--- src/rtl/sr_wpl_pkg.sv ---
// sr_wpl_pkg: selection codes shared by the shift register and its bit cell.
package sr_wpl_pkg;
    typedef logic [1:0] sel_t;
    localparam sel_t SEL_HOLD = 2'd0;
    localparam sel_t SEL_LOAD = 2'd1;
    localparam sel_t SEL_SHL  = 2'd2;
    localparam sel_t SEL_SHR  = 2'd3;
endpackage

--- src/rtl/sr_wpl_cell.sv ---
// sr_wpl_cell: one register bit, a 4:1 mux feeding a flop with synchronous clear.
module sr_wpl_cell
    import sr_wpl_pkg::*;
(
    input  logic clk,
    input  logic rst_n,
    input  sel_t i_sel,
    input  logic i_load,
    input  logic i_shl,
    input  logic i_shr,
    output logic o_q
);
    logic r_q;
    logic w_d;
    always_comb begin
        w_d = (i_sel == SEL_LOAD) ? i_load :
              (i_sel == SEL_SHL)  ? i_shl  :
              (i_sel == SEL_SHR)  ? i_shr  : r_q;
    end
    always_ff @(posedge clk) begin
        if (!rst_n) r_q <= 1'b0;
        else        r_q <= w_d;
    end
    assign o_q = r_q;
endmodule

--- src/rtl/sr_wpl.sv ---
// sr_wpl: N-bit universal shift register (hold / parallel load / shift left / shift right).
module sr_wpl
    import sr_wpl_pkg::*;
#(
    parameter int N = 8
) (
    input  logic         clk,
    input  logic         rst_n,
    input  logic [N-1:0] data_in,
    input  sel_t         selection,
    input  logic         i_right,
    input  logic         i_left,
    output logic [N-1:0] data_out
);
    logic [N-1:0] w_q;
    // Serial fill bits enter at the ends; interior bits take their neighbours.
    logic [N+1:0] w_chain;
    assign w_chain = {i_left, w_q, i_right};
    for (genvar i = 0; i < N; i++) begin : g_bit
        sr_wpl_cell u_cell (
            .clk    (clk),
            .rst_n  (rst_n),
            .i_sel  (selection),
            .i_load (data_in[i]),
            .i_shl  (w_chain[i]),
            .i_shr  (w_chain[i+2]),
            .o_q    (w_q[i])
        );
    end
    assign data_out = w_q;
endmodule

--- config.mk ---
export PLATFORM = ihp-sg13g2
export DESIGN_NAME = sr_wpl
export DESIGN_NICKNAME = d
export VERILOG_FILES = /design/src/rtl/sr_wpl_pkg.sv /design/src/rtl/sr_wpl_cell.sv /design/src/rtl/sr_wpl.sv
export SDC_FILE = /design/constraint.sdc
export NUM_CORES = 1
export LEC_CHECK = 0
export BUFFER_PORTS_ARGS = -buffer_cell sg13g2_buf_1
export CORE_AREA = 35 35 98 101
export CTS_CLUSTER_DIAMETER = 120
export CTS_CLUSTER_SIZE = 5
export DETAILED_ROUTE_END_ITERATION = 10
export DIE_AREA = 0 0 133 136
export SETUP_SLACK_MARGIN = 0.02
export SYNTH_ARGS = -nofsm -noshare
export SYNTH_HDL_FRONTEND = slang
export SYNTH_HIERARCHICAL = 1
export SYNTH_SLANG_ARGS = --single-unit
--- constraint.sdc ---
create_clock -name clk -period 0.8 [get_ports clk]
set_input_delay 0.08 -clock clk [delete_from_list [all_inputs] [get_ports clk]]
set_output_delay 0.08 -clock clk [all_outputs]
set_load 0.005 [all_outputs]
--- ihp-sg13g2_excerpts/config.mk ---
# From ihp-sg13g2/config.mk (excerpt)
# A value set with ?= is a default, which the design's own settings replace.
export DONT_USE_CELLS += \
sg13g2_lgcp_1 \
sg13g2_sighold \
sg13g2_slgcp_1 \
sg13g2_dfrbp_2
export CORE_MARGIN ?= 17.5
export PLACE_DENSITY ?= 0.65
export MIN_ROUTING_LAYER    ?= Metal2
export MAX_ROUTING_LAYER    ?= Metal5
--- ihp-sg13g2_excerpts/tech.lef ---
# From ihp-sg13g2/lef/sg13g2_tech.lef (excerpt)
LAYER Metal2
  TYPE ROUTING ;
  DIRECTION VERTICAL ;
  PITCH 0.48 ;
  WIDTH 0.20 ;
END Metal2
LAYER Metal3
  TYPE ROUTING ;
  DIRECTION HORIZONTAL ;
  PITCH 0.42 ;
  WIDTH 0.20 ;
END Metal3
LAYER Metal4
  TYPE ROUTING ;
  DIRECTION VERTICAL ;
  PITCH 0.48 ;
  WIDTH 0.20 ;
END Metal4
LAYER Metal5
  TYPE ROUTING ;
  DIRECTION HORIZONTAL ;
  PITCH 0.42 ;
  WIDTH 0.20 ;
END Metal5
# From ihp-sg13g2/lef/sg13g2_stdcell.lef (excerpt)
SITE CoreSite
  CLASS CORE ;
  SIZE 0.48 BY 3.78 ;
END CoreSite
--- ihp-sg13g2_excerpts/setRC.tcl ---
# From ihp-sg13g2/setRC.tcl (excerpt)
# kohm/um and pF/um, for estimates until the routed wires are extracted.
set_layer_rc -layer Metal2 -resistance 2.53519E-03 -capacitance 1.69121E-04
set_layer_rc -layer Metal3 -resistance 1.54329E-03 -capacitance 1.82832E-04
set_layer_rc -layer Metal4 -resistance 6.31424E-04 -capacitance 1.66454E-04
set_layer_rc -layer Metal5 -resistance 6.84051E-04 -capacitance 8.57431E-05
set_wire_rc -signal -resistance 2.07259E-03 -capacitance 1.73072E-04
set_wire_rc -clock -resistance 2.48603E-03 -capacitance 1.44812E-04
--- ihp-sg13g2_excerpts/cells.lib ---
/* Parts of the Liberty data used for synthesis and timing (excerpt, values as in the source).
   Cells: for some kinds of gate, the type with the most total area after synthesis of run 1. It
   also covers part of the worst setup path after synthesis of run 1. Some of that path's arcs have
   their delay table, with only the index points near the path's slews and loads. Further tables are
   examples, with their first few index points only. Everything else is left out. */
/* ihp-sg13g2/lib/sg13g2_stdcell_typ_1p20V_25C.lib */
library (sg13g2_stdcell_typ_1p20V_25C) {
  delay_model : table_lookup;
  capacitive_load_unit (1,pf);
  leakage_power_unit : "1pW";
  time_unit : "1ns";
  voltage_unit : "1V";
  nom_temperature : 25;
  nom_voltage : 1.2;
  operating_conditions (sg13g2_stdcell_typ_1p20V_25C) {
    process : 1;
    temperature : 25;
    voltage : 1.2;
  }
  lu_table_template (TIMING_DELAY_7x7ds1) {
    variable_1 : input_net_transition;
    variable_2 : total_output_net_capacitance;
  }
  power_lut_template (passive_POWER_7x1ds1) {
    variable_1 : input_transition_time;
  }
  cell (sg13g2_and2_1) {
    area : 9.072;
    cell_leakage_power : 137.61;
    pin (X) {
      direction : "output";
      function : "(A*B)";
      timing () {
        related_pin : "B";
        timing_sense : positive_unate;
        timing_type : combinational;
        cell_fall (TIMING_DELAY_7x7ds1) {
          index_1 ("0.0186, 0.0966");
          index_2 ("0.001, 0.0234");
          values ( \
            "0.0614448, 0.117965", \
            "0.0973659, 0.155017" \
          );
        }
      }
    }
    pin (A) {
      direction : "input";
      capacitance : 0.00254256;
    }
    pin (B) {
      direction : "input";
      capacitance : 0.00253612;
    }
  }
  cell (sg13g2_dfrbpq_1) {
    area : 48.9888;
    cell_leakage_power : 510.516;
    pin (Q) {
      direction : "output";
      function : "IQ";
      timing () {
        related_pin : "CLK";
        timing_sense : non_unate;
        timing_type : rising_edge;
        cell_fall (TIMING_DELAY_7x7ds1) {
          index_1 ("0.0186, 0.0966");
          index_2 ("0.001, 0.0234, 0.039");
          values ( \
            "0.154285, 0.209118, 0.243731", \
            "0.191894, 0.246853, 0.281603" \
          );
        }
      }
    }
    pin (CLK) {
      direction : "input";
      capacitance : 0.00276968;
      internal_power () {
        rise_power (passive_POWER_7x1ds1) {
          index_1 ("0.0186, 0.0966");
          values ( \
            "0.0110468, 0.0106605" \
          );
        }
      }
    }
    pin (D) {
      direction : "input";
      capacitance : 0.00141962;
    }
    pin (RESET_B) {
      direction : "input";
      capacitance : 0.00508666;
    }
    ff (IQ,IQN) {
      clear : "RESET_B'";
      clocked_on : "CLK";
      next_state : "D";
    }
  }
  cell (sg13g2_mux4_1) {
    area : 38.1024;
    cell_leakage_power : 464.975;
    pin (X) {
      direction : "output";
      function : "(A0*(!S0*!S1))+(A1*(S0*!S1))+(A2*(!S0*S1))+(A3*(S0*S1))";
      timing () {
        related_pin : "A3";
        timing_sense : positive_unate;
        timing_type : combinational;
        cell_fall (TIMING_DELAY_7x7ds1) {
          index_1 ("0.0186, 0.0966");
          index_2 ("0.001, 0.0234, 0.039");
          values ( \
            "0.171646, 0.252591, 0.292632", \
            "0.202228, 0.283032, 0.323331" \
          );
        }
      }
    }
    pin (A0) {
      direction : "input";
      capacitance : 0.0027824;
    }
    pin (A1) {
      direction : "input";
      capacitance : 0.00275974;
    }
    pin (A2) {
      direction : "input";
      capacitance : 0.00278105;
    }
    pin (A3) {
      direction : "input";
      capacitance : 0.00284281;
    }
    pin (S0) {
      direction : "input";
      capacitance : 0.00824878;
    }
    pin (S1) {
      direction : "input";
      capacitance : 0.00501805;
    }
  }
  cell (sg13g2_tiehi) {
    area : 7.2576;
    cell_leakage_power : 58.0661;
    pin (L_HI) {
      direction : "output";
      function : "1";
    }
  }
}
* Cells and area after synthesis of run 1, for the excerpt's cell types
** Instances and area
- dfrbpq_1 :: count 8, area of all instances 391.9 um2
- mux4_1 :: count 8, area of all instances 304.8 um2
- and2_1 :: count 8, area of all instances 72.6 um2
- tiehi :: count 8, area of all instances 58.1 um2
- all cells :: count 32, area of all instances 827.4 um2

* Slew, load and delay along the worst setup path after synthesis of run 1
No wires, ideal clock.
** Start of the path
- Path type :: flip-flop to flip-flop
- Clock arrival at the launching flip-flop :: 0.0000 ns
** Arcs
- dfrbpq_1 :: pins CLK to Q, edges rise to fall, slew at the input 0.0000 ns, fanout 4, load 0.0133 pF, arc delay 0.1754 ns
- mux4_1 :: pins A3 to X, edges fall to fall, slew at the input 0.0497 ns, fanout 1, load 0.0025 pF, arc delay 0.1892 ns
- and2_1 :: pins B to X, edges fall to fall, slew at the input 0.0370 ns, fanout 1, load 0.0014 pF, arc delay 0.0710 ns
** End of the path
- Arrival time :: 0.4355 ns
- Required time :: 0.6833 ns
- Slack :: 0.2478 ns

==> results of run 1 <==
[kinds of logic after synthesis]
| logic type | count (synthesis) | share of synthesized area, % |
|---|---|---|
| DFF | 8 | 47.4 |
| and+or+nand+nor | 8 | 8.77 |
| other | 8 | 7.02 |
| muxes | 8 | 36.8 |
[layout make-up]
type / count / area [sq um]
Multi-Input combinational cell: 16 / 377
Fill cell: 270 / 2770
Timing Repair Buffer: 22 / 176
Tie cell: 8 / 58.1
Clock buffer: 3 / 27.2
Sequential cell: 8 / 392
[layer usage]
| layer | vias to the layer above | part of all wire [%] |
|---|---|---|
| Metal5 | - | 0 |
| Metal4 | 0 | 0 |
| Metal3 | 0 | 59 |
| Metal2 | 112 | 41 |
| Metal1 | 170 | - |
[final timing paths]
path / from / endpoint / cells after the start
worst min-delay path: rst_n / g_bit[7].u_cell/o_q / 2
worst min register to register: g_bit[7].u_cell/o_q / g_bit[7].u_cell/o_q / 2
worst max register to register: g_bit[2].u_cell/o_q / g_bit[3].u_cell/o_q / 2
worst max-delay path: g_bit[2].u_cell/o_q / g_bit[3].u_cell/o_q / 2
[report_power, final]
group          internal (mW)  total [mW]  switching (mW)
sequential             0.569       0.582          0.0133
clock                 0.0739       0.153          0.0790
combinational         0.0752       0.115          0.0394
total                  0.718       0.850           0.132
[critical path: stages, from the launching register on]
cell,delay [ps]
dfrbpq_1,220
mux4_1,180
and2_1,80
[cells in the mapped netlist, drive strengths merged]
library cell  number  area (sq um)
dfrbpq             8           392
and2               8          72.6
mux4               8           305
tiehi              8          58.1
[per-stage QoR]
step	cells	power (mW)	worst slack, ps
CTS	57	0.859	191
finish	57	0.850	207
global route	57	0.887	162
detailed placement	54	0.706	131
global placement	54	0.703	138
floorplan	32	0.648	248
==> summary.txt, run 1 <==
Status - complete, no violations
Clock-pin slew on the worst setup and hold paths - 40 ps
Die Height - 136 microns
Most common cell after layout, fill and taps aside - buf_1
Post-route cell area - 1030 sq um
Setup violators final - 0
Crit share post-route - 74.1%
Worst-Skew Late Latency - 150 ps
Post-CTS Setup Bufs - 0
Critical path fanouts, max - 4
Die area - 18100 sq um
Crit path time final - 593 ps
Vias in the first global route - 314
Type of origin of the critical path - flip-flop
Crit path capture type - flip-flop
Metal3 usage - 3.40%
Final ANT Viol Nets - 0
Port bufs - 21
Worst Max-Slew Pin Slew - 224 ps
Post-cts sizing count - 0
Max cap viols - 0
Num Clock Sinks - 8
First-iteration detailed-routing DRC count - 1
DRC viols - 0
Final number of max-transition violations - 0
Max-fanout violation count - 0
Cells after Synth - 32
RSZ-0062 raised after global routing - no
Crit path required time - 840 ps
Gp weighted congestion - 0.525
Worst Path Arrival - 630 ps
Routed vias - 282
First-pass GRT wire length - 2730 microns
Wire length on Metal2 - 800 microns
Final hold vios - 0
Hold Crit Class - in2reg
Initial Util - 21.8%
Routing usage on Metal4 - 0%
Routed Wire Length - 1930 microns
Yosys reg bits - 8
Layout area overhead - 24.6%
Metal2 Resource Use GR - 2.81%
DR WL Metal4 - 0 microns
Synthesized area per cell - 25.9 sq um
Metal3 WL - 1130 microns
Seq/Total Area, Yosys - 47.4%
CTS Buffer Depth - 2
Via density - 4.95
Max FFs per register - 8
# hold bufs at CTS - 0
Well Taps - 0
IO Count - 22
Yosys warnings - 11
GR peak layer - Metal3
Fmax - 1.69 GHz
CTS Root Buffer Type - buf_2
Number of buffers created by CTS - 3
Diode count - 0
Setup TNS - 0 ps
H-tree depth - 1
Synth unique cells - 4
CTS tree - done
Util after Layout - 27.1%
GRT Util Overall - 1.58%
Chip width - 133 microns
Post-DP Area - 1000 sq um
R2R Setup Slk - 210 ps
DR WL/cell - 33.9 microns
First-pass DRT Iterations - 2
Slew HR - 91.1%
Total gr overflow - 0
Initial antenna violation count - 0
Core Footprint - 3800 sq um
Layout cell share with drive strength beyond 1 - 7.02%
PD cells - 824 nW/um^2
Leak - 176 nW
VDD IR max - 7120 uV
Largest net degree at the start of global routing - 9
Post-Syn Nets - 46
Hold_ws - 187 ps
Netlist Area Pre-Place - 827 sq um
Crit path kind - reg2reg
Rows - 16
Skew final - 0.614 ps
Fin nets - 73
Most frequent cells in the layout - buf_1 (21), mux4_1 (8), and2_1 (8), dfrbpq_1 (8), tiehi (8)
No activity file was read; power rests on OpenSTA's default activity.
==> run 2, diff against run 1 <==
Settings changed: ABC_AREA set to 1.
==> summary.txt, run 2 <==
Seq/Total Area, Yosys - 35.1%
Most frequent cells in the layout - nand2_1 (32), buf_1 (23), nand3_1 (16)
Hold Crit Class - in2reg
Netlist Area Pre-Place - 1120 sq um
Area share of the largest cell type after synthesis - 35.1%
IO Count - 22
Leading area contributor after synthesis - dfrbpq_1
Die Height - 136 microns
Port bufs - 21
Die area - 18100 sq um
Synth unique cells - 8
Reg power frac - 65.4%
Post-Syn Nets - 110
Most frequent cells after synthesis - nand2_1 (32), nand3_1 (16)
Crit path capture type - flip-flop
Setup TNS - 0 ps
DRC viols - 0
Primary FF master, synth - dfrbpq_1
Worst Path Arrival - 630 ps
Fin nets - 141
Combinational share of power - 16.2%
Yosys reg bits - 8
Max-fanout violation count - 0
Yosys warnings - 11
Num Clock Sinks - 8
Gp weighted congestion - 0.532
Clock power share - 18.4%
Diode count - 0
Crit path time final - 599 ps
GRT Util Overall - 2.08%
Routed Wire Length - 2540 microns
Dpl hpwl - 2190 microns
Largest net degree at the start of global routing - 9
Clock-pin slew on the worst setup and hold paths - 60 ps
Well Taps - 0
Post-DP Area - 1310 sq um
DR WL/cell - 20.3 microns
PD cells - 673 nW/um^2
Top-count cell post-synth - nand2_1
Critical path fanouts, max - 4
Wire length on Metal2 - 1320 microns
Status - complete, no violations
RSZ-0062 raised after global routing - no
Slew HR - 93.3%
Cells after Synth - 96
Final hold vios - 0
Initial antenna violation count - 0
Rows - 16
Fill cells - 285
Layout area overhead - 19.8%
Initial Util - 29.4%
Crit path required time - 830 ps
Fmax - 1.67 GHz
Largest cells by area after synthesis - dfrbpq_1 (35%), nand2_1 (21%), nand3_1 (13%), inv_4 (7.8%), nand2_2 (7.8%)
Total gr overflow - 0
Post-route cell area - 1340 sq um
Number of buffers created by CTS - 3
Post-CTS Setup Bufs - 0
CTS Buffer Depth - 2
CTS Root Buffer Type - buf_2
Crit share post-route - 74.9%
Max FFs per register - 8
H-tree depth - 1
Final std cells w/o fill - 125
Worst-Skew Late Latency - 160 ps
Multi-input combinational cell area - 537 sq um
Metal3 WL - 1210 microns
Synthesized area per cell - 11.6 sq um
First-pass DRT Iterations - 4
First-pass GRT wire length - 3980 microns
DR WL Metal4 - 8 microns
Skew final - 9.55 ps
Max cap viols - 0
Most common cell after layout, fill and taps aside - nand2_1
VDD IR max - 4970 uV
Chip width - 133 microns
Setup violators final - 0
Post-cts sizing count - 0
# hold bufs at CTS - 0
First-iteration detailed-routing DRC count - 15
Leak - 152 nW
Crit path kind - reg2reg
Final ANT Viol Nets - 0
Internal Power - 713 uW
Vias in the first global route - 592
Routed vias - 590
Via density - 4.72
Cells after DPL - 122
Worst Max-Slew Pin Slew - 169 ps
Sw power - 188 uW
Layout cell share with drive strength beyond 1 - 17.6%
Core Footprint - 3800 sq um
Type of origin of the critical path - flip-flop
Storage element area - 392 sq um
Total Power - 901 uW
Sw Share - 20.8%
Final number of max-transition violations - 0
CTS tree - done
-- run 2: changes by cell type after synthesis, sizes merged --
cell | before | now
nand3 | 0 | 16
nand2 | 0 | 40
and2 | 8 | 0
inv | 0 | 16
nor2b | 0 | 8
mux4 | 8 | 0
-- run 2: path summary, 6_finish.rpt --
check	from	endpoint	slack, ps	cells after the start
setup reg to reg	g_bit[1].u_cell/o_q	g_bit[2].u_cell/o_q	200	4
setup / recovery	g_bit[1].u_cell/o_q	g_bit[2].u_cell/o_q	200	4
hold / removal	data_in[0]	g_bit[0].u_cell/o_q	170	4
hold reg to reg	g_bit[7].u_cell/o_q	g_bit[7].u_cell/o_q	410	4
-- run 2: cell type report --
class,instances,area share [%]
multi-input cells,64,40.1
repair buffers,26,14.5
flip-flops and latches,8,29.3
clock buffers,3,2.03
inverters,16,9.76
tie cells,8,4.34
-- run 2: critical path, stage by stage (launching register included) --
cell	delay [ps]
dfrbpq_1	230
nand2_1	70
nand3_1	50
nand2_1	50
nor2b_1	70
-- run 2: stage by stage --
stage	setup WS, ps	util, %	hold slack [ps]
6_report	201	35.2	166
5_1_grt	136	35.2	167
4_1_cts	196	35.2	157
3_5_place_dp	74.2	34.5	334
3_3_place_gp	111	34.5	334
2_1_floorplan	298	-	166
-- run 2: layer usage --
layer	global-route usage, %	vias to the layer above	part of all wire [%]
Metal3	3.50	3	48
Metal4	0	0	0.32
Metal5	0	-	0
Metal2	4.99	246	52
Metal1	-	341	-
-- run 2: cells by family (layout without fill, tap and decap cells) --
group | count (synthesis) | after routing | synth area share, %
buffers and inverters | 16 | 45 | 11.7
AND/OR/NAND/NOR | 64 | 64 | 48.1
other | 8 | 8 | 5.19
flip-flops | 8 | 8 | 35.1
-- run 2: power groups by stage --
| stage | Clock, mW | Combinational [mW] | Sequential (mW) |
|---|---|---|---|
| after floorplan | 0 | 0.0766 | 0.594 |
| after global placement | 0 | 0.147 | 0.597 |
| after detailed placement | 0 | 0.150 | 0.598 |
| after CTS | 0.179 | 0.150 | 0.589 |
| after global routing | 0.193 | 0.169 | 0.592 |
| final | 0.166 | 0.146 | 0.589 |
